This design was run with a modified .lib file in place of the original IHP SG13G2 PDK's. Gate delays, capacitances and power were changed (see the excerpt below), so these are not the results of the original IHP SG13G2. The PDK's .lef, .gds and wire RC files are unchanged.

### config.mk
export PLATFORM = ihp-sg13g2
export DESIGN_NAME = seq_detector_prog_flat
export DESIGN_NICKNAME = d
export VERILOG_FILES = /design/src/rtl/seq_detector_prog_if.sv /design/src/rtl/seq_detector_prog.sv /design/src/flat_wrapper.sv
export SDC_FILE = /design/constraint.sdc
export NUM_CORES = 1
export LEC_CHECK = 0
export BUFFER_PORTS_ARGS = -buffer_cell sg13g2_buf_2
export CAP_MARGIN = 25
export CORE_ASPECT_RATIO = 1.1
export CORE_MARGIN = 24
export CORE_UTILIZATION = 57
export DETAILED_ROUTE_END_ITERATION = 8
export GPL_TIMING_DRIVEN = 1
export LIB_FILES = /design/modified/sg13g2_stdcell_typ_1p20V_25C.lib
export PLACE_DENSITY = 0.85
export SLEW_MARGIN = 20
export SYNTH_ARGS = -nofsm -noshare
export SYNTH_HDL_FRONTEND = slang
export SYNTH_SLANG_ARGS = --single-unit
### constraint.sdc
create_clock -name clk -period 1.2 [get_ports clk]
set_input_delay 0.24 -clock clk [delete_from_list [all_inputs] [get_ports clk]]
set_output_delay 0.24 -clock clk [all_outputs]
set_load 0.01 [all_outputs]
### src/rtl/seq_detector_prog_if.sv
// Bundle of stream, configuration and status signals for seq_detector_prog.
// The master side drives the stream and config; the slave side is the detector.
interface seq_detector_prog_if #(
    parameter int MAX_LEN = 8,
    parameter int CNT_W   = 8
);
    localparam int LW = $clog2(MAX_LEN + 1);

    logic               en;
    logic               x;
    logic               cfg_we;
    logic [MAX_LEN-1:0] cfg_pat;
    logic [LW-1:0]      cfg_len;
    logic               cfg_overlap;
    logic               y;
    logic [CNT_W-1:0]   match_cnt;
    logic               cnt_sat;
    logic               cfg_err;

    modport master (
        output en, x, cfg_we, cfg_pat, cfg_len, cfg_overlap,
        input  y, match_cnt, cnt_sat, cfg_err
    );

    modport slave (
        input  en, x, cfg_we, cfg_pat, cfg_len, cfg_overlap,
        output y, match_cnt, cnt_sat, cfg_err
    );
endinterface

### src/rtl/seq_detector_prog.sv
// Runtime-programmable serial pattern detector with a Mealy match flag,
// overlap control, input qualifier and a saturating match counter.
module seq_detector_prog #(
    parameter int                 MAX_LEN     = 8,
    parameter int                 CNT_W       = 8,
    parameter logic [MAX_LEN-1:0] DEFAULT_PAT = MAX_LEN'(8'b0000_0110),
    parameter int                 DEFAULT_LEN = 4
) (
    input logic                clk,
    input logic                rst,
    seq_detector_prog_if.slave bus
);
    localparam int LW = $clog2(MAX_LEN + 1);
    localparam logic [CNT_W-1:0] CNT_MAX = '1;

    logic [MAX_LEN-1:0] pat;
    logic [LW-1:0]      len;
    logic               overlap;
    logic [MAX_LEN-1:0] hist;
    logic [LW-1:0]      fill;
    logic [CNT_W-1:0]   cnt;
    logic               sat;
    logic               err;

    logic [MAX_LEN-1:0] mask;
    logic [MAX_LEN-1:0] window;
    logic [LW:0]        fill_p1;
    logic               hist_ok;
    logic               match;
    logic               len_ok;
    logic               cfg_accept;
    logic               cfg_reject;
    logic               shift_en;
    logic [LW-1:0]      fill_next;
    logic [CNT_W-1:0]   cnt_next;

    // Only the low len bits of the pattern take part in the compare.
    always_comb begin
        mask = '0;
        for (int i = 0; i < MAX_LEN; i++) begin
            mask[i] = (i < int'(len));
        end
    end

    assign window  = {hist[MAX_LEN-2:0], bus.x};
    assign fill_p1 = {1'b0, fill} + (LW+1)'(1);
    assign hist_ok = fill_p1 >= {1'b0, len};

    assign match = bus.en & ~bus.cfg_we & ~rst & hist_ok
                 & ((window & mask) == (pat & mask));

    assign len_ok     = (bus.cfg_len != '0)
                      && (bus.cfg_len <= LW'(MAX_LEN));
    assign cfg_accept = bus.cfg_we & len_ok;
    assign cfg_reject = bus.cfg_we & ~len_ok;
    assign shift_en   = bus.en & ~bus.cfg_we;

    // Next history fill: cleared by a new config or a non-overlap match.
    always_comb begin
        fill_next = fill;
        if (cfg_accept) begin
            fill_next = '0;
        end else if (shift_en) begin
            if (match && !overlap) begin
                fill_next = '0;
            end else if (fill != LW'(MAX_LEN)) begin
                fill_next = fill + LW'(1);
            end
        end
    end

    // Next counter value: cleared by a new config, saturates on matches.
    always_comb begin
        cnt_next = cnt;
        if (cfg_accept) begin
            cnt_next = '0;
        end else if (match && (cnt != CNT_MAX)) begin
            cnt_next = cnt + CNT_W'(1);
        end
    end

    // Configuration registers, loaded only by a valid write.
    always_ff @(posedge clk) begin
        if (rst) begin
            pat     <= DEFAULT_PAT;
            len     <= LW'(DEFAULT_LEN);
            overlap <= 1'b1;
        end else if (cfg_accept) begin
            pat     <= bus.cfg_pat;
            len     <= bus.cfg_len;
            overlap <= bus.cfg_overlap;
        end
    end

    // Shift history on every qualified bit; fill says how much is valid.
    always_ff @(posedge clk) begin
        if (rst) begin
            hist <= '0;
        end else if (shift_en) begin
            hist <= window;
        end
    end

    // History fill level.
    always_ff @(posedge clk) begin
        if (rst) begin
            fill <= '0;
        end else begin
            fill <= fill_next;
        end
    end

    // Match counter and its registered saturation flag.
    always_ff @(posedge clk) begin
        if (rst) begin
            cnt <= '0;
            sat <= 1'b0;
        end else begin
            cnt <= cnt_next;
            sat <= &cnt_next;
        end
    end

    // One-cycle error pulse after a rejected config write.
    always_ff @(posedge clk) begin
        if (rst) begin
            err <= 1'b0;
        end else begin
            err <= cfg_reject;
        end
    end

    assign bus.y         = match;
    assign bus.match_cnt = cnt;
    assign bus.cnt_sat   = sat;
    assign bus.cfg_err   = err;
endmodule

### src/flat_wrapper.sv
// flat-port wrapper written by rule: the top's interface ports become plain ports
module seq_detector_prog_flat 
#(
    parameter int                 MAX_LEN     = 8,
    parameter int                 CNT_W       = 8,
    parameter logic [MAX_LEN-1:0] DEFAULT_PAT = MAX_LEN'(8'b0000_0110),
    parameter int                 DEFAULT_LEN = 4
)
  (clk, rst, bus_en, bus_x, bus_cfg_we, bus_cfg_pat, bus_cfg_len, bus_cfg_overlap, bus_y, bus_match_cnt, bus_cnt_sat, bus_cfg_err);
  seq_detector_prog_if #(.MAX_LEN(MAX_LEN), .CNT_W(CNT_W)) bus_i ();
  input logic clk;
  input logic rst;
  input wire logic [$bits(bus_i.en)-1:0] bus_en;
  input wire logic [$bits(bus_i.x)-1:0] bus_x;
  input wire logic [$bits(bus_i.cfg_we)-1:0] bus_cfg_we;
  input wire logic [$bits(bus_i.cfg_pat)-1:0] bus_cfg_pat;
  input wire logic [$bits(bus_i.cfg_len)-1:0] bus_cfg_len;
  input wire logic [$bits(bus_i.cfg_overlap)-1:0] bus_cfg_overlap;
  output wire logic [$bits(bus_i.y)-1:0] bus_y;
  output wire logic [$bits(bus_i.match_cnt)-1:0] bus_match_cnt;
  output wire logic [$bits(bus_i.cnt_sat)-1:0] bus_cnt_sat;
  output wire logic [$bits(bus_i.cfg_err)-1:0] bus_cfg_err;
  assign bus_i.en = bus_en;
  assign bus_i.x = bus_x;
  assign bus_i.cfg_we = bus_cfg_we;
  assign bus_i.cfg_pat = bus_cfg_pat;
  assign bus_i.cfg_len = bus_cfg_len;
  assign bus_i.cfg_overlap = bus_cfg_overlap;
  assign bus_y = bus_i.y;
  assign bus_match_cnt = bus_i.match_cnt;
  assign bus_cnt_sat = bus_i.cnt_sat;
  assign bus_cfg_err = bus_i.cfg_err;
  seq_detector_prog #(.MAX_LEN(MAX_LEN), .CNT_W(CNT_W), .DEFAULT_PAT(DEFAULT_PAT), .DEFAULT_LEN(DEFAULT_LEN)) u_core (.clk(clk), .rst(rst), .bus(bus_i));
endmodule
### ihp-sg13g2_excerpts/config.mk
# Excerpt of ihp-sg13g2/config.mk
# The design's config.mk overrides what is set with ?=.
export DONT_USE_CELLS += \
sg13g2_lgcp_1 \
sg13g2_sighold \
sg13g2_slgcp_1 \
sg13g2_dfrbp_2
export IO_PLACER_V ?= Metal2
export IO_PLACER_H ?= Metal3
export CORE_MARGIN ?= 17.5
export PLACE_DENSITY ?= 0.65
export MIN_ROUTING_LAYER    ?= Metal2
export MAX_ROUTING_LAYER    ?= Metal5
### ihp-sg13g2_excerpts/tech.lef
# Excerpt of ihp-sg13g2/lef/sg13g2_tech.lef
LAYER Metal1
  TYPE ROUTING ;
  DIRECTION HORIZONTAL ;
  PITCH 0.42 ;
  WIDTH 0.16 ;
END Metal1
LAYER Metal2
  TYPE ROUTING ;
  DIRECTION VERTICAL ;
  PITCH 0.48 ;
  WIDTH 0.20 ;
END Metal2
LAYER Metal3
  TYPE ROUTING ;
  DIRECTION HORIZONTAL ;
  PITCH 0.42 ;
  WIDTH 0.20 ;
END Metal3
LAYER Metal4
  TYPE ROUTING ;
  DIRECTION VERTICAL ;
  PITCH 0.48 ;
  WIDTH 0.20 ;
END Metal4
LAYER Metal5
  TYPE ROUTING ;
  DIRECTION HORIZONTAL ;
  PITCH 0.42 ;
  WIDTH 0.20 ;
END Metal5
# Excerpt of ihp-sg13g2/lef/sg13g2_stdcell.lef
SITE CoreSite
  CLASS CORE ;
  SIZE 0.48 BY 3.78 ;
END CoreSite
### ihp-sg13g2_excerpts/setRC.tcl
# Excerpt of ihp-sg13g2/setRC.tcl
# kohm/um and pF/um, for estimates until the routed wires are extracted.
set_layer_rc -layer Metal2 -resistance 2.53519E-03 -capacitance 1.69121E-04
set_layer_rc -layer Metal3 -resistance 1.54329E-03 -capacitance 1.82832E-04
set_layer_rc -layer Metal4 -resistance 6.31424E-04 -capacitance 1.66454E-04
set_layer_rc -layer Metal5 -resistance 6.84051E-04 -capacitance 8.57431E-05
set_wire_rc -signal -resistance 2.07259E-03 -capacitance 1.73072E-04
set_wire_rc -clock -resistance 2.48603E-03 -capacitance 1.44812E-04
### ihp-sg13g2_excerpts/modified/cells.lib
/* modified .lib: these are not the original PDK's values */
/* An excerpt, not the whole library; the values are the modified ones that the flow read. Cells:
   for some kinds of gate, the type with the most total area after synthesis of the first run. It
   also covers part of the worst setup path after layout of the first run. Delay tables are given
   for some arcs of that path, cut to the rows and columns near its slews and loads. Where several
   tables fit an arc's edges, the slowest sets its delay; tables that set no delay on this path are
   left out. Further tables are examples, with their first few index points only. Other cells,
   attributes and tables are omitted. */
/* /design/modified/sg13g2_stdcell_typ_1p20V_25C.lib (modified) */
library (sg13g2_stdcell_typ_1p20V_25C) {
  delay_model : table_lookup;
  capacitive_load_unit (1,pf);
  leakage_power_unit : "1pW";
  time_unit : "1ns";
  voltage_unit : "1V";
  nom_voltage : 1.2;
  power_lut_template (POWER_7x7ds1) {
    variable_1 : input_transition_time;
    variable_2 : total_output_net_capacitance;
  }
  lu_table_template (TIMING_DELAY_7x7ds1) {
    variable_1 : input_net_transition;
    variable_2 : total_output_net_capacitance;
  }
  power_lut_template (passive_POWER_7x1ds1) {
    variable_1 : input_transition_time;
  }
  cell (sg13g2_a21oi_1) {
    area : 9.072;
    cell_leakage_power : 223.23;
    pin (Y) {
      direction : "output";
      function : "!((A1*A2)+B1)";
      internal_power () {
        related_pin : "B1";
        rise_power (POWER_7x7ds1) {
          index_1 ("0.0186, 0.0966");
          index_2 ("0.001, 0.0234, 0.039");
          values ( \
            "0.00112444, 0.00134879, 0.00132809", \
            "0.00109463, 0.00122401, 0.00124809" \
          );
        }
      }
    }
    pin (A1) {
      direction : "input";
      capacitance : 0.00289336;
    }
    pin (A2) {
      direction : "input";
      capacitance : 0.00292751;
    }
    pin (B1) {
      direction : "input";
      capacitance : 0.00276316;
    }
  }
  cell (sg13g2_a21oi_2) {
    area : 14.5152;
    pin (Y) {
      direction : "output";
      function : "!((A1*A2)+B1)";
      timing () {
        related_pin : "B1";
        timing_sense : negative_unate;
        timing_type : combinational;
        when : "(A1 * !A2)";
        cell_rise (TIMING_DELAY_7x7ds1) {
          index_1 ("0.0186, 0.0966, 0.174, 0.3294");
          index_2 ("0.001, 0.0468");
          values ( \
            "0.0313554, 0.138214", \
            "0.0515224, 0.165699", \
            "0.0633117, 0.192141", \
            "0.0793463, 0.238593" \
          );
        }
      }
    }
    pin (A1) {
      direction : "input";
      capacitance : 0.00558052;
    }
    pin (A2) {
      direction : "input";
      capacitance : 0.00583707;
    }
    pin (B1) {
      direction : "input";
      capacitance : 0.00541451;
    }
  }
  cell (sg13g2_and2_1) {
    area : 9.072;
    cell_leakage_power : 225.68;
    pin (X) {
      direction : "output";
      function : "(A*B)";
      timing () {
        related_pin : "B";
        timing_sense : positive_unate;
        timing_type : combinational;
        cell_rise (TIMING_DELAY_7x7ds1) {
          index_1 ("0.0966, 0.174");
          index_2 ("0.001, 0.0234, 0.039");
          values ( \
            "0.0773543, 0.130275, 0.163446", \
            "0.0933736, 0.147204, 0.180419" \
          );
        }
      }
    }
    pin (A) {
      direction : "input";
      capacitance : 0.00223745;
    }
    pin (B) {
      direction : "input";
      capacitance : 0.00223179;
    }
  }
  cell (sg13g2_buf_1) {
    area : 7.2576;
    cell_leakage_power : 97.079;
    pin (X) {
      direction : "output";
      function : "A";
    }
    pin (A) {
      direction : "input";
      capacitance : 0.00208232;
    }
  }
  cell (sg13g2_buf_2) {
    area : 9.072;
    pin (X) {
      direction : "output";
      function : "A";
      timing () {
        related_pin : "A";
        timing_sense : positive_unate;
        timing_type : combinational;
        cell_rise (TIMING_DELAY_7x7ds1) {
          index_1 ("0.0186, 0.0966");
          index_2 ("0.001, 0.0468");
          values ( \
            "0.0347623, 0.0782452", \
            "0.0579752, 0.102128" \
          );
        }
      }
    }
    pin (A) {
      direction : "input";
      capacitance : 0.00240972;
    }
  }
  cell (sg13g2_dfrbpq_1) {
    area : 48.9888;
    cell_leakage_power : 755.564;
    pin (Q) {
      direction : "output";
      function : "IQ";
      timing () {
        related_pin : "CLK";
        timing_sense : non_unate;
        timing_type : rising_edge;
        cell_fall (TIMING_DELAY_7x7ds1) {
          index_1 ("0.0186, 0.0966");
          index_2 ("0.0234, 0.039, 0.0648");
          values ( \
            "0.112924, 0.131615, 0.162464", \
            "0.133301, 0.152066, 0.182899" \
          );
        }
      }
    }
    pin (CLK) {
      direction : "input";
      capacitance : 0.00216035;
      internal_power () {
        rise_power (passive_POWER_7x1ds1) {
          index_1 ("0.0186, 0.0966, 0.174");
          values ( \
            "0.00629668, 0.00607648, 0.00609153" \
          );
        }
      }
    }
    pin (D) {
      direction : "input";
      capacitance : 0.0011073;
    }
    pin (RESET_B) {
      direction : "input";
      capacitance : 0.00396759;
    }
    ff (IQ,IQN) {
      clear : "RESET_B'";
      clocked_on : "CLK";
      next_state : "D";
    }
  }
  cell (sg13g2_inv_1) {
    area : 5.4432;
    cell_leakage_power : 68.6735;
    pin (Y) {
      direction : "output";
      function : "!(A)";
      timing () {
        related_pin : "A";
        timing_sense : negative_unate;
        timing_type : combinational;
        cell_rise (TIMING_DELAY_7x7ds1) {
          index_1 ("0.0186, 0.0966, 0.174");
          index_2 ("0.001, 0.0234");
          values ( \
            "0.0160405, 0.0662196", \
            "0.0310701, 0.0993556", \
            "0.0385783, 0.125603" \
          );
        }
      }
    }
    pin (A) {
      direction : "input";
      capacitance : 0.00312552;
    }
  }
  cell (sg13g2_mux2_1) {
    area : 18.144;
    cell_leakage_power : 337.484;
    pin (X) {
      direction : "output";
      function : "(!S*A0)+(S*A1)";
      timing () {
        related_pin : "A0";
        timing_sense : positive_unate;
        timing_type : combinational;
        cell_rise (TIMING_DELAY_7x7ds1) {
          index_1 ("0.0186, 0.0966, 0.174");
          index_2 ("0.001, 0.0234, 0.039");
          values ( \
            "0.0521009, 0.0986729, 0.127947", \
            "0.0755211, 0.122313, 0.15165", \
            "0.0914583, 0.138839, 0.16827" \
          );
        }
      }
    }
    pin (A0) {
      direction : "input";
      capacitance : 0.00233566;
    }
    pin (A1) {
      direction : "input";
      capacitance : 0.00242307;
    }
    pin (S) {
      direction : "input";
      capacitance : 0.00424226;
    }
  }
  cell (sg13g2_nand2_1) {
    area : 7.2576;
    cell_leakage_power : 113.744;
    pin (Y) {
      direction : "output";
      function : "!(A*B)";
      internal_power () {
        related_pin : "B";
        rise_power (POWER_7x7ds1) {
          index_1 ("0.0186, 0.0966");
          index_2 ("0.001, 0.0234, 0.039");
          values ( \
            "0.00128516, 0.00138236, 0.0013661", \
            "0.00118465, 0.00129268, 0.0012961" \
          );
        }
      }
    }
    pin (A) {
      direction : "input";
      capacitance : 0.0026262;
    }
    pin (B) {
      direction : "input";
      capacitance : 0.00271009;
    }
  }
  cell (sg13g2_nand4_1) {
    area : 10.8864;
    pin (Y) {
      direction : "output";
      function : "!(A*B*C*D)";
      timing () {
        related_pin : "A";
        timing_sense : negative_unate;
        timing_type : combinational;
        cell_fall (TIMING_DELAY_7x7ds1) {
          index_1 ("0.0186, 0.0966, 0.174");
          index_2 ("0.001, 0.0234");
          values ( \
            "0.0497137, 0.205503", \
            "0.0724569, 0.234466", \
            "0.0884816, 0.263388" \
          );
        }
      }
    }
    pin (A) {
      direction : "input";
      capacitance : 0.00261264;
    }
    pin (B) {
      direction : "input";
      capacitance : 0.00273941;
    }
    pin (C) {
      direction : "input";
      capacitance : 0.00275645;
    }
    pin (D) {
      direction : "input";
      capacitance : 0.0027294;
    }
  }
  cell (sg13g2_nor2_1) {
    area : 7.2576;
    cell_leakage_power : 74.6312;
    pin (Y) {
      direction : "output";
      function : "!(A+B)";
      timing () {
        related_pin : "A";
        timing_sense : negative_unate;
        timing_type : combinational;
        cell_rise (TIMING_DELAY_7x7ds1) {
          index_1 ("0.0186, 0.0966");
          index_2 ("0.001, 0.0234");
          values ( \
            "0.0268467, 0.110667", \
            "0.0419908, 0.130586" \
          );
        }
      }
    }
    pin (A) {
      direction : "input";
      capacitance : 0.00319271;
    }
    pin (B) {
      direction : "input";
      capacitance : 0.00306501;
    }
  }
  cell (sg13g2_o21ai_1) {
    area : 9.072;
    cell_leakage_power : 125.374;
    pin (Y) {
      direction : "output";
      function : "!((A1+A2)*B1)";
      timing () {
        related_pin : "A1";
        timing_sense : negative_unate;
        timing_type : combinational;
        cell_rise (TIMING_DELAY_7x7ds1) {
          index_1 ("0.0186, 0.0966");
          index_2 ("0.001, 0.0234");
          values ( \
            "0.0407733, 0.136412", \
            "0.0581625, 0.15618" \
          );
        }
      }
    }
    pin (A1) {
      direction : "input";
      capacitance : 0.00387728;
    }
    pin (A2) {
      direction : "input";
      capacitance : 0.00384169;
    }
    pin (B1) {
      direction : "input";
      capacitance : 0.00369107;
    }
  }
  cell (sg13g2_or2_1) {
    area : 9.072;
    cell_leakage_power : 187.279;
    pin (X) {
      direction : "output";
      function : "(A+B)";
    }
    pin (A) {
      direction : "input";
      capacitance : 0.00214781;
    }
    pin (B) {
      direction : "input";
      capacitance : 0.00199849;
    }
  }
  cell (sg13g2_or3_2) {
    area : 14.5152;
    pin (X) {
      direction : "output";
      function : "(A+B+C)";
      timing () {
        related_pin : "B";
        timing_sense : positive_unate;
        timing_type : combinational;
        cell_fall (TIMING_DELAY_7x7ds1) {
          index_1 ("0.0186, 0.0966");
          index_2 ("0.001, 0.0468");
          values ( \
            "0.111954, 0.174705", \
            "0.131755, 0.194733" \
          );
        }
      }
    }
    pin (A) {
      direction : "input";
      capacitance : 0.00224955;
    }
    pin (B) {
      direction : "input";
      capacitance : 0.00219374;
    }
    pin (C) {
      direction : "input";
      capacitance : 0.00208514;
    }
  }
  cell (sg13g2_tiehi) {
    area : 7.2576;
    cell_leakage_power : 79.5506;
    pin (L_HI) {
      direction : "output";
      function : "1";
    }
  }
  cell (sg13g2_xor2_1) {
    area : 14.5152;
    cell_leakage_power : 227.325;
    pin (X) {
      direction : "output";
      function : "(A^B)";
      timing () {
        related_pin : "A";
        timing_sense : non_unate;
        timing_type : combinational;
        cell_rise (TIMING_DELAY_7x7ds1) {
          index_1 ("0.0186, 0.0966");
          index_2 ("0.001, 0.0234");
          values ( \
            "0.0510918, 0.16588", \
            "0.0759855, 0.194677" \
          );
        }
      }
    }
    pin (A) {
      direction : "input";
      capacitance : 0.00448131;
    }
    pin (B) {
      direction : "input";
      capacitance : 0.00400578;
    }
  }
}
# results with the modified .lib
Word level (Yosys, flattened, before mapping)
Index checks and enable logic that the tools add are counted.
Storage, ports and cells
  input bits: 18
  register bits: 34
Cells by class
  muxes and demuxes: 4
  bitwise gates (word level): 11
  equality and inequality tests: 3
  add/sub/neg operators: 3
  $lt $le $gt $ge: 10
  reduce and logical (&&, ||, !) cells: 9
Operators by type and width (count)
  AND 8 bit: 2
  less-than comparator 3 x 4 -> 1 bit, first input constant: 4
  two-way mux 8 bit: 2
  adder 8 x 1 -> 8 bit, second input constant: 1
  equality test 8 bit: 1
  less-than comparator 1 x 4 -> 1 bit, first input constant: 2
  less-than comparator 2 x 4 -> 1 bit, first input constant: 2
  two-way mux 4 bit: 2
  inequality test 8 bit, second input constant: 1
  AND reduction 8 bit: 1
  AND 1 bit: 6
  adder 4 x 1 -> 5 bit, second input constant: 1
  >= comparator 5 x 4 -> 1 bit: 1
  adder 4 x 1 -> 4 bit, second input constant: 1
  <= comparator 4 bit, second input constant: 1
  inequality test 4 bit, second input constant: 1
  nonzero test 4 bit: 1
  logical AND 1 bit: 3
  inverter 1 bit: 3
  AND reduction 2 bit: 1
  nonzero test 2 bit: 1
  OR reduction 2 bit: 1
  logical NOT 1 bit: 1

Depth between registers and ports, before layout
Gate-level depths: netlist of the first run.
  word-level depth: 9
  depth in mapped cells: 9
  mapped depth without buffers: 7

Least setup slack after synthesis of the first run
No wires, ideal clock.
  path type: in2out
  start point: input port bus_cfg_we
  end point: output port bus_y
  cell stages on the path: 6
  data arrival time: 754 ps
  buffers on the path: 1
  path slack: 206 ps
  data required time: 960 ps
  cell sequence: nand2b_1 nor2_1 nand4_1 a21oi_1 and2_1 buf_1
Between the ends
  longest elaborated chain between the ends: 5
RTL lines
  from (decl): line flat_wrapper.sv:15  | input wire logic [$bits(bus_i.cfg_we)-1:0] bus_cfg_we;
  inverter 1 bit: line seq_detector_prog.sv:49  | assign match = bus.en & ~bus.cfg_we & ~rst & hist_ok
  AND 1 bit (3 in a row): line seq_detector_prog.sv:49
  AND 1 bit: line seq_detector_prog.sv:50  | & ((window & mask) == (pat & mask));
  to (decl): line flat_wrapper.sv:19  | output wire logic [$bits(bus_i.y)-1:0] bus_y;
Every way passes these cells.

Worst setup path after layout of the first run
  start point: register u_core.len[2]
  end point: output port bus_y
Between the ends
  longest elaborated chain between the ends: 4
  elaborated cells on any way between the ends: 14
  classes of those cells: order compare: 9; eq/ne: 1; bitwise: 4
RTL lines
  from (decl): line seq_detector_prog.sv:17  | logic [LW-1:0] len;
  from (signal assigned): line seq_detector_prog.sv:86  | len <= LW'(DEFAULT_LEN);
  from (signal assigned): line seq_detector_prog.sv:90  | len <= bus.cfg_len;
  less-than comparator 1 x 4 -> 1 bit (tied with other cells): line seq_detector_prog.sv:41  | mask[i] = (i < int'(len));
  AND 8 bit: line seq_detector_prog.sv:50
  equality test 8 bit: line seq_detector_prog.sv:50
  AND 1 bit *: line seq_detector_prog.sv:50
Mark *: on every way between the ends. The rest lies on a longest branch, timed or not.

The excerpt's cells in the synthesized netlist of the first run
Cells by type
  dfrbpq_1: count 34, total area 1665.6 um^2
  nand2_1: count 36, total area 261.3 um^2
  a21oi_1: count 27, total area 244.9 um^2
  xor2_1: count 12, total area 174.2 um^2
  o21ai_1: count 12, total area 108.9 um^2
  mux2_1: count 5, total area 90.7 um^2
  nor2_1: count 12, total area 87.1 um^2
  and2_1: count 9, total area 81.6 um^2
  buf_1: count 9, total area 65.3 um^2
  nand4_1: count 6, total area 65.3 um^2
  or2_1: count 6, total area 54.4 um^2
  inv_1: count 6, total area 32.7 um^2
  or3_2: count 1, total area 14.5 um^2
  tiehi: count 1, total area 7.3 um^2
  other types (13): count 37, total area 399.1 um^2
  all cells: count 213, total area 3352.9 um^2

Slew, load and delay along the final worst setup path of the first run
Extracted parasitics: loads include the wires, and delays are computed at the effective capacitance, not at the whole load.
Start of the path
  path type: reg2out
  launch clock arrival: 0.1251 ns
Arc by arc
  dfrbpq_1: arc CLK to Q, edges rise to fall, wire delay to the input 0.0000 ns, input slew 0.0212 ns, load 0.0378 pF, cell delay 0.1304 ns
  or3_2: arc B to X, edges fall to fall, wire delay to the input 0.0003 ns, input slew 0.0653 ns, load 0.0039 pF, cell delay 0.1278 ns
  a22oi_1: arc B1 to Y, edges fall to rise, wire delay to the input 0.0000 ns, input slew 0.0292 ns, load 0.0035 pF, cell delay 0.0594 ns
  nand4_1: arc A to Y, edges rise to fall, wire delay to the input 0.0000 ns, input slew 0.0547 ns, load 0.0113 pF, cell delay 0.1330 ns
  a21oi_2: arc B1 to Y, edges fall to rise, wire delay to the input 0.0001 ns, input slew 0.1356 ns, load 0.0233 pF, cell delay 0.1164 ns
  and2_1: arc B to X, edges rise to rise, wire delay to the input 0.0003 ns, input slew 0.1022 ns, load 0.0101 pF, cell delay 0.1000 ns
  buf_2: arc A to X, edges rise to rise, wire delay to the input 0.0001 ns, input slew 0.0420 ns, load 0.0123 pF, cell delay 0.0524 ns
At the end point
  data arrival time: 0.8457 ns
  data required time: 0.9600 ns
  path slack: 0.1143 ns

# results with the modified .lib
==> results of run 1 <==
[cells in the mapped netlist, types with 7 or more instances]
library cell  instances
a21oi_1              27
and2_1                9
buf_1                 9
dfrbpq_1             34
nand2_1              36
nand3_1               7
nor2_1               12
nor3_1                8
o21ai_1              12
xor2_1               12
[where the power goes]
group / switching (mW) / internal, mW
Clock: 0.245 / 0.189
Sequential: 0.0166 / 0.888
Combinational: 0.0811 / 0.0398
[layer usage]
metal	routed length [µm]	part of all wire
Metal2	3541	0.57
Metal3	2600	0.42
Metal4	91	0.015
Metal5	0	0
[sequential cells by signal (all words and copies together), names as in the netlist]
name,count
u_core.bus.cfg_err,1
u_core.bus.cnt_sat,1
u_core.bus.match_cnt,8
u_core.fill,4
u_core.hist,7
u_core.len,4
u_core.overlap,1
u_core.pat,8
[metrics by stage]
stage	power, mW	cell area [µm²]	hold WS (ns)
3_3_place_gp	1.020	3868	0.1721
4_1_cts	1.468	4053	0.1789
5_1_grt	1.543	4068	0.1920
2_1_floorplan	0.9814	3593	0.1649
3_5_place_dp	1.025	3868	0.1755
6_report	1.459	4068	0.1766
[cell type report]
class	count	area [µm²]	share of cell area
Timing Repair Buffer	41	350.2	0.08608
Clock buffer	15	185.1	0.04550
Sequential cell	34	1666	0.4095
Tie cell	34	246.8	0.06066
Inverter	6	32.66	0.008029
Multi-Input combinational cell	163	1588	0.3903
[cell families after synthesis]
kind of cell | Yosys count | share of synthesized area
and+or+nand+nor | 98 | 0.2527
other | 1 | 0.002165
buffers and inverters | 15 | 0.02922
AOI/OAI and AO/OA | 46 | 0.1315
DFF | 34 | 0.4968
muxes | 5 | 0.02706
xor gates and xnor gates | 14 | 0.06061
[worst paths after layout]
check,startpoint,endpoint,cells past startpoint
worst min register to register,u_core.pat[6]$_SDFFE_PP0P_,u_core.pat[6]$_SDFFE_PP0P_,2
worst min-delay path,u_core.pat[6]$_SDFFE_PP0P_,u_core.pat[6]$_SDFFE_PP0P_,2
worst max register to register,u_core.len[2]$_SDFFE_PP1P_,u_core.fill[0]$_SDFFE_PP0P_,7
worst max-delay path,u_core.len[2]$_SDFFE_PP1P_,bus_y,6
[critical path, cell delays in order (launching register included)]
cell and delay (ns):
dfrbpq_1 0.13, or3_2 0.13, a22oi_1 0.06, nand4_1 0.13, a21oi_2 0.12, and2_1 0.10
buf_2 0.05
[what timing repair did]
| item | CTS | global route |
|---|---|---|
| setup endpoints to repair | 0 | 1 |
| hold buffers | 0 | 0 |
| setup buffers | 0 | 1 |
| gates resized for setup | 0 | 1 |
==> flow_metrics.py, run 1 <==
metrics = {
    "timing": {
        "drv_slew": 0,
        "drv_fanout": 0,
        "hold_viol": 0,
        "setup_viol": 0,
        "fin_tns_setup_ns": 0,
        "tightest_slew_ns": 0.1947,
        "rsz0062_at_grt": "no",
        "fin_worst_skew_ns": 0.004379,
        "post-route-period-util": 0.9047,
        "period_minus_slack_ns": 1.086,
        "slew_headroom": 0.9224,
        "fin_ws_ns": 0.1143,
        "fmax_ghz": 0.9211,
    },
    "run": {
        "maxCapViolCount": 0,
    },
    "floorplanning": {
        "start_util": 0.6079,
        "ioPinCount": 29,
        "tapCellCount": 0,
        "fp.dieArea_um2": 15560,
        "std_cell_rows": 20,
        "coreArea_um2": 5516,
        "die_height_um": 128.4,
        "fp.dieW_um": 121.1,
    },
    "global_routing": {
        "grt_usage": 0.06021,
        "grt_pass1_vias": 1604,
        "grt-ovfl-total": 0,
        "metal2_usage": 0.1635,
        "use_metal4": 0,
        "grt_first_pass_wirelength_um": 9986,
        "grt_start_max_net_pins": 9,
        "metal3_usage": 0.08655,
        "grt_antenna_before_repair": 0,
        "top_usage_layer": "Metal2",
    },
    "hold_path": {
        "hold_path.class": "reg2reg",
    },
    "layout": {
        "diodes": 0,
        "layout_common_cells": "nand2_1 (36), buf_2 (35), dfrbpq_1 (34), tiehi (34), a21oi_1 (26)",
        "fin_nets": 307,
        "num-fill-cells": 271,
        "fin_util": 0.7375,
        "final_layout_size_suffix_gt1_frac": 0.1638,
        "final_common_cell": "nand2_1",
        "syn2layout_area_growth_pct": 21.32,
        "final_cells": 293,
    },
    "routing": {
        "vias": 1624,
        "viasPerCell": 5.543,
        "wl_per_cell_um": 21.28,
        "ant_nets": 0,
        "drt_pre_antenna_iters": 4,
        "drt-initial-drc-count": 107,
        "routed_wl_um": 6234,
        "drc": 0,
    },
    "setup_path": {
        "worst_ep_required_time_ns": 0.96,
        "reg2reg_slack_ns": 0.22,
        "critPathKind": "reg2out",
        "crit_fanout": 8,
        "arrival_ns": 0.85,
        "end_kind": "primary output",
        "cp-start-kind": "flop",
    },
    "place": {
        "dp.final_hpwl_um": 4929,
        "dp_slack_ns": 0.07540,
        "portBuffers": 28,
        "dp_cells": 277,
        "gp_congestion": 0.4784,
    },
    "logic_synthesis": {
        "synthCells": 213,
        "synth.top_cell.area_share": 0.4968,
        "synthDistinctLibCells": 27,
        "synth_area_leaders": "dfrbpq_1 (50%), nand2_1 (7.8%), a21oi_1 (7.3%), xor2_1 (5.2%), o21ai_1 (3.2%)",
        "syn_area_um2": 3353,
        "ys_seq_area_frac": 0.4968,
        "synthFlopType": "dfrbpq_1",
        "synth_area_leader_cell": "dfrbpq_1",
        "yosys_register_bits": 34,
        "yosysWarnings": 1,
        "synth_area_per_cell_um2": 15.74,
    },
    "status": {
        "status": "complete, no violations",
    },
    "pwr": {
        "p_per_area_nw_per_um2": 358.6,
        "leakage_nw": 145.0,
        "peakVddDrop_uv": 10890,
    },
    "clock_tree": {
        "htree_levels": 3,
        "cts.sinks": 34,
        "cts_buffer_depth": 2,
        "clock_latency_ns": 0.13,
        "cts_buffers": 9,
        "clk_pin_slew_ns": 0.02,
        "cts_tree": "done",
        "clockRootBuffer": "buf_4",
    },
}
No activity file was read; power rests on OpenSTA's default activity.
==> run 2, diff against run 1 <==
--- a/config.mk
+++ b/config.mk
@@ -7,7 +7,6 @@
 export LEC_CHECK = 0
 export BUFFER_PORTS_ARGS = -buffer_cell sg13g2_buf_2
 export CAP_MARGIN = 25
-export CORE_ASPECT_RATIO = 1.1
 export CORE_MARGIN = 24
 export CORE_UTILIZATION = 57
 export DETAILED_ROUTE_END_ITERATION = 8
# results with the modified .lib
==> flow_metrics.py, run 2 (synthesized netlist as in run 1, its figures left out) <==
metrics = {
    "setup_path": {
        "reg2reg_slack_ns": 0.17,
        "r2r-end": "u_core.bus.match_cnt[3]$_SDFF_PP0_",
        "critPathTopFamily": "simple AND/OR/NAND/NOR gates",
        "critPathMaxStageDelay_ns": 0.15,
        "critical_path_buf_inv_count": 1,
        "cp.depth": 6,
        "path_cells": "nand2b_2 -> o21ai_1 -> nand4_1 -> a21oi_2 -> and2_1 -> buf_2",
        "worst_ep_required_time_ns": 0.96,
        "critPathKind": "reg2out",
        "end_kind": "primary output",
        "cpMaxStageDelayCell": "nand4_1",
        "reg2reg_from": "u_core.len[3]$_SDFFE_PP0P_",
        "arrival_ns": 0.87,
        "cp-start-kind": "flop",
        "crit_fanout": 8,
        "rr_worst_depth": 8,
    },
    "clock_tree": {
        "cts_resized": 0,
        "cts_buffer_depth": 2,
        "cts.sinks": 34,
        "cts_buffers": 9,
        "clock_latency_ns": 0.13,
        "clockRootBuffer": "buf_4",
        "htree_levels": 3,
        "postCtsHoldBufs": 0,
        "cts_tree": "done",
        "clk_pin_slew_ns": 0.02,
        "post_cts.repair.setup_buffers": 0,
    },
    "global_routing": {
        "grt-ovfl-total": 0,
        "grt_start_max_net_pins": 9,
        "metal2_usage": 0.1480,
        "top_usage_layer": "Metal2",
        "grt_first_pass_wirelength_um": 9784,
        "grt_pass1_vias": 1601,
        "grt_antenna_before_repair": 0,
        "grt_usage": 0.05667,
        "use_metal4": 0,
        "metal3_usage": 0.08592,
    },
    "timing": {
        "drv_slew": 0,
        "hold_viol": 0,
        "drv_fanout": 0,
        "post-route-period-util": 0.9220,
        "rsz0062_at_grt": "no",
        "fin_tns_setup_ns": 0,
        "period_minus_slack_ns": 1.106,
        "slew_headroom": 0.9184,
        "setup_viol": 0,
        "tightest_slew_ns": 0.2045,
        "whs_ns": 0.1790,
        "fmax_ghz": 0.9039,
        "fin_worst_skew_ns": 0.003880,
    },
    "pwr": {
        "total_power_mw": 1.454,
        "p_clk_frac": 0.297,
        "pwr-share-seq": 0.622,
        "swShare": 0.2329,
        "intPower_mw": 1.115,
        "p_per_area_nw_per_um2": 358.2,
        "leakage_nw": 146.5,
        "peakVddDrop_uv": 5260,
        "p_sw_mw": 0.3387,
        "p_comb_frac": 0.081,
    },
    "routing": {
        "viasPerCell": 5.524,
        "vias": 1613,
        "route.metal4.wl_um": 130,
        "drt-initial-drc-count": 83,
        "drc": 0,
        "drt_pre_antenna_iters": 4,
        "routed_wl_um": 6049,
        "wl_metal2_um": 3263,
        "wl_per_cell_um": 20.72,
        "dr_wl_metal3_um": 2655,
        "ant_nets": 0,
    },
    "layout": {
        "final_common_cell": "nand2_1",
        "final_layout_size_suffix_gt1_frac": 0.1610,
        "layout_common_cells": "nand2_1 (36), buf_2 (34), dfrbpq_1 (34), tiehi (34), a21oi_1 (26)",
        "fin_nets": 306,
        "num-fill-cells": 252,
        "syn2layout_area_growth_pct": 21.05,
        "diodes": 0,
    },
    "floorplanning": {
        "fp.dieArea_um2": 15550,
        "tapCellCount": 0,
        "start_util": 0.6117,
        "std_cell_rows": 19,
        "ioPinCount": 29,
        "coreArea_um2": 5481,
        "fp.dieW_um": 124.7,
        "die_height_um": 124.7,
    },
    "run": {
        "maxCapViolCount": 0,
    },
    "hold_path": {
        "hp-start": "u_core.pat[5]$_SDFFE_PP0P_",
        "holdPathStages": 2,
        "hold_path.class": "reg2reg",
        "min_to": "u_core.pat[5]$_SDFFE_PP0P_",
    },
    "place": {
        "dp.final_hpwl_um": 4771,
        "gp_congestion": 0.4797,
        "portBuffers": 28,
    },
    "status": {
        "status": "complete, no violations",
    },
}
==> run 2: changes by cell type in the layout (fill, tap and decap cells not counted), sizes merged <==
| cell | change |
|---|---|
| buf | -1 |
==> run 2: worst register-to-register path, stage by stage, from the launching register on <==
cell      delay, ns
dfrbpq_1       0.13
nand2b_2       0.12
o21ai_1        0.06
nand4_1        0.15
a221oi_1       0.14
buf_1          0.09
nand4_1        0.12
xor2_1         0.11
nor2_1         0.04
==> run 2: layout make-up <==
type                    count  area, µm²  area share
clock buffers              15      185.1     0.04560
inverters                   6      32.66    0.008046
multi-input cells         163       1588      0.3911
flip-flops and latches     34       1666      0.4104
tie cells                  34      246.8     0.06080
repair buffers             40      341.1     0.08404
==> run 2: worst max path at each step <==
stage / start / to / slack, ns
2_1_floorplan: bus_cfg_we / bus_y / 0.21
3_3_place_gp: bus_x / bus_y / 0.12
3_5_place_dp: bus_x / u_core.bus.match_cnt[3]$_SDFF_PP0_ / 0.11
4_1_cts: u_core.len[3]$_SDFFE_PP0P_ / bus_y / 0.07
5_1_grt: u_core.len[3]$_SDFFE_PP0P_ / bus_y / 0.01
6_report: u_core.len[3]$_SDFFE_PP0P_ / bus_y / 0.09
==> run 2: per-layer routing <==
| metal | part of all wire | up-vias |
|---|---|---|
| Metal1 | - | 880 |
| Metal4 | 0.021 | 0 |
| Metal5 | 0 | - |
| Metal3 | 0.44 | 32 |
| Metal2 | 0.54 | 701 |
==> run 2: power groups by stage <==
stage          Clock (mW)  Sequential (mW)  Combinational [mW]
2_1_floorplan           0            0.904              0.0772
5_1_grt             0.502            0.906               0.135
3_3_place_gp            0            0.909               0.110
3_5_place_dp            0            0.910               0.113
4_1_cts             0.442            0.904               0.114
6_report            0.433            0.904               0.117
==> run 2: through the flow <==
step / util / setup WS, ns / instances / cell area [µm²]
5_1_grt: 0.7405 / 0.01392 / 292 / 4059
3_3_place_gp: 0.7057 / 0.1161 / 277 / 3868
4_1_cts: 0.7395 / 0.06618 / 292 / 4053
2_1_floorplan: - / 0.2056 / 246 / 3593
3_5_place_dp: 0.7057 / 0.1054 / 277 / 3868
6_report: 0.7405 / 0.09364 / 292 / 4059
==> run 3, diff against run 2 <==
--- a/config.mk
+++ b/config.mk
@@ -8,11 +8,11 @@
 export BUFFER_PORTS_ARGS = -buffer_cell sg13g2_buf_2
 export CAP_MARGIN = 25
 export CORE_MARGIN = 24
-export CORE_UTILIZATION = 57
+export CORE_UTILIZATION = 40
 export DETAILED_ROUTE_END_ITERATION = 8
 export GPL_TIMING_DRIVEN = 1
 export LIB_FILES = /design/modified/sg13g2_stdcell_typ_1p20V_25C.lib
-export PLACE_DENSITY = 0.85
+export PLACE_DENSITY = 0.64
 export SLEW_MARGIN = 20
 export SYNTH_ARGS = -nofsm -noshare
 export SYNTH_HDL_FRONTEND = slang
# results with the modified .lib
==> flow_metrics.py, run 3 (synthesized netlist as in run 1, its figures left out) <==
metrics = {
    "layout": {
        "final_layout_size_suffix_gt1_frac": 0.1570,
        "final_common_cell": "nand2_1",
        "layout_common_cells": "nand2_1 (36), buf_2 (34), dfrbpq_1 (34), tiehi (34), a21oi_1 (27)",
        "diodes": 0,
        "fin_util": 0.5121,
        "syn2layout_area_growth_pct": 21.10,
        "fin_nets": 307,
    },
    "setup_path": {
        "cp-start-kind": "flop",
        "critPathKind": "reg2out",
        "critical_path_buf_inv_count": 1,
        "crit_path_frequent_cell": "o21ai_1",
        "critPathTopFamily": "compound AO/OA/AOI/OAI gates",
        "cpMaxStageDelayCell": "o21ai_1",
        "crit_fanout": 8,
        "worst_ep_required_time_ns": 0.96,
        "path_cells": "nand2_1 -> o21ai_1 -> a21oi_1 -> o21ai_1 -> and2_1 -> buf_2",
        "arrival_ns": 0.84,
        "end_kind": "primary output",
        "critPathMaxStageDelay_ns": 0.18,
    },
    "routing": {
        "wl_metal2_um": 3346,
        "vias": 1587,
        "drt_pre_antenna_iters": 4,
        "ant_nets": 0,
        "wl_per_cell_um": 20.82,
        "route.metal4.wl_um": 36,
        "dr_wl_metal3_um": 2718,
        "viasPerCell": 5.416,
        "routed_wl_um": 6100,
        "drc": 0,
        "drt-initial-drc-count": 74,
        "dr.max_layer_used": "Metal4",
    },
    "timing": {
        "post-route-period-util": 0.9025,
        "slew_headroom": 0.9136,
        "whs_ns": 0.1770,
        "fin_worst_skew_ns": 0.002079,
        "fmax_ghz": 0.9234,
        "hold_viol": 0,
        "rsz0062_at_grt": "no",
        "tightest_slew_ns": 0.2167,
        "drv_slew": 0,
        "drv_fanout": 0,
        "setup_viol": 0,
        "fin_tns_setup_ns": 0,
        "period_minus_slack_ns": 1.083,
    },
    "floorplanning": {
        "coreArea_um2": 7929,
        "std_cell_rows": 23,
        "fp.dieW_um": 139.6,
        "ioPinCount": 29,
        "die_height_um": 139.6,
        "fp.dieArea_um2": 19480,
        "start_util": 0.4229,
        "tapCellCount": 0,
    },
    "global_routing": {
        "grt_pass1_vias": 1639,
        "grt_antenna_before_repair": 0,
        "grt-ovfl-total": 0,
        "grt_start_max_net_pins": 9,
        "grt_first_pass_wirelength_um": 9828,
        "grt_usage": 0.04546,
    },
    "place": {
        "portBuffers": 28,
        "gp_congestion": 0.4787,
        "dp.final_hpwl_um": 4805,
    },
    "pwr": {
        "leakage_nw": 346.9,
        "p_per_area_nw_per_um2": 357.3,
        "peakVddDrop_uv": 3043,
        "total_power_mw": 1.451,
    },
    "clock_tree": {
        "cts.sinks": 34,
        "htree_levels": 3,
        "cts_resized": 0,
        "post_cts.repair.setup_buffers": 0,
        "clk_pin_slew_ns": 0.02,
        "clockRootBuffer": "buf_4",
        "cts_buffer_depth": 2,
        "postCtsHoldBufs": 0,
        "clock_latency_ns": 0.13,
        "cts_tree": "done",
        "cts_buffers": 9,
    },
    "run": {
        "maxCapViolCount": 0,
    },
    "hold_path": {
        "hold_path.class": "reg2reg",
    },
    "status": {
        "status": "complete, no violations",
    },
}
## run 3: final timing paths
kind / start / to / slack (ns) / cells after the start
min: u_core.pat[5]$_SDFFE_PP0P_ / u_core.pat[5]$_SDFFE_PP0P_ / 0.18 / 2
max: u_core.fill[1]$_SDFFE_PP0P_ / bus_y / 0.12 / 6
max reg2reg: u_core.len[3]$_SDFFE_PP0P_ / u_core.bus.cnt_sat$_SDFF_PP0_ / 0.20 / 8
min reg2reg: u_core.pat[5]$_SDFFE_PP0P_ / u_core.pat[5]$_SDFFE_PP0P_ / 0.18 / 2
## run 3: worst reg2reg max path, stage by stage, from the launching register on
cell	delay (ns)
dfrbpq_1	0.12
nand2b_2	0.12
o21ai_1	0.06
nand4_1	0.14
a21oi_1	0.13
buf_1	0.07
nand4_1	0.10
xor2_1	0.12
nor4_1	0.08
## run 3: layer usage
| layer | track usage | up-vias |
|---|---|---|
| Metal1 | - | 880 |
| Metal2 | 0.1151 | 689 |
| Metal3 | 0.07176 | 18 |
| Metal4 | 0 | 0 |
| Metal5 | 0 | - |
## run 3: report_power, final
part | switching [mW] | internal [mW]
sequential | 0.0158 | 0.888
clock | 0.241 | 0.189
combinational | 0.0786 | 0.0386
## run 3: metrics by stage
stage	area, µm²	std cells	setup WS [ns]
6_report	4061	293	0.1170
5_1_grt	4061	293	0.01301
2_1_floorplan	3593	246	0.2056
3_5_place_dp	3876	278	0.09087
4_1_cts	4061	293	0.1153
3_3_place_gp	3876	278	0.1079
## run 3: cell type report
cell class	count	area (µm²)
Timing Repair Buffer	41	348.4
Sequential cell	34	1666
Fill cell	479	3868
Clock buffer	15	185.1
Tie cell	34	246.8
Inverter	6	32.66
Multi-Input combinational cell	163	1582
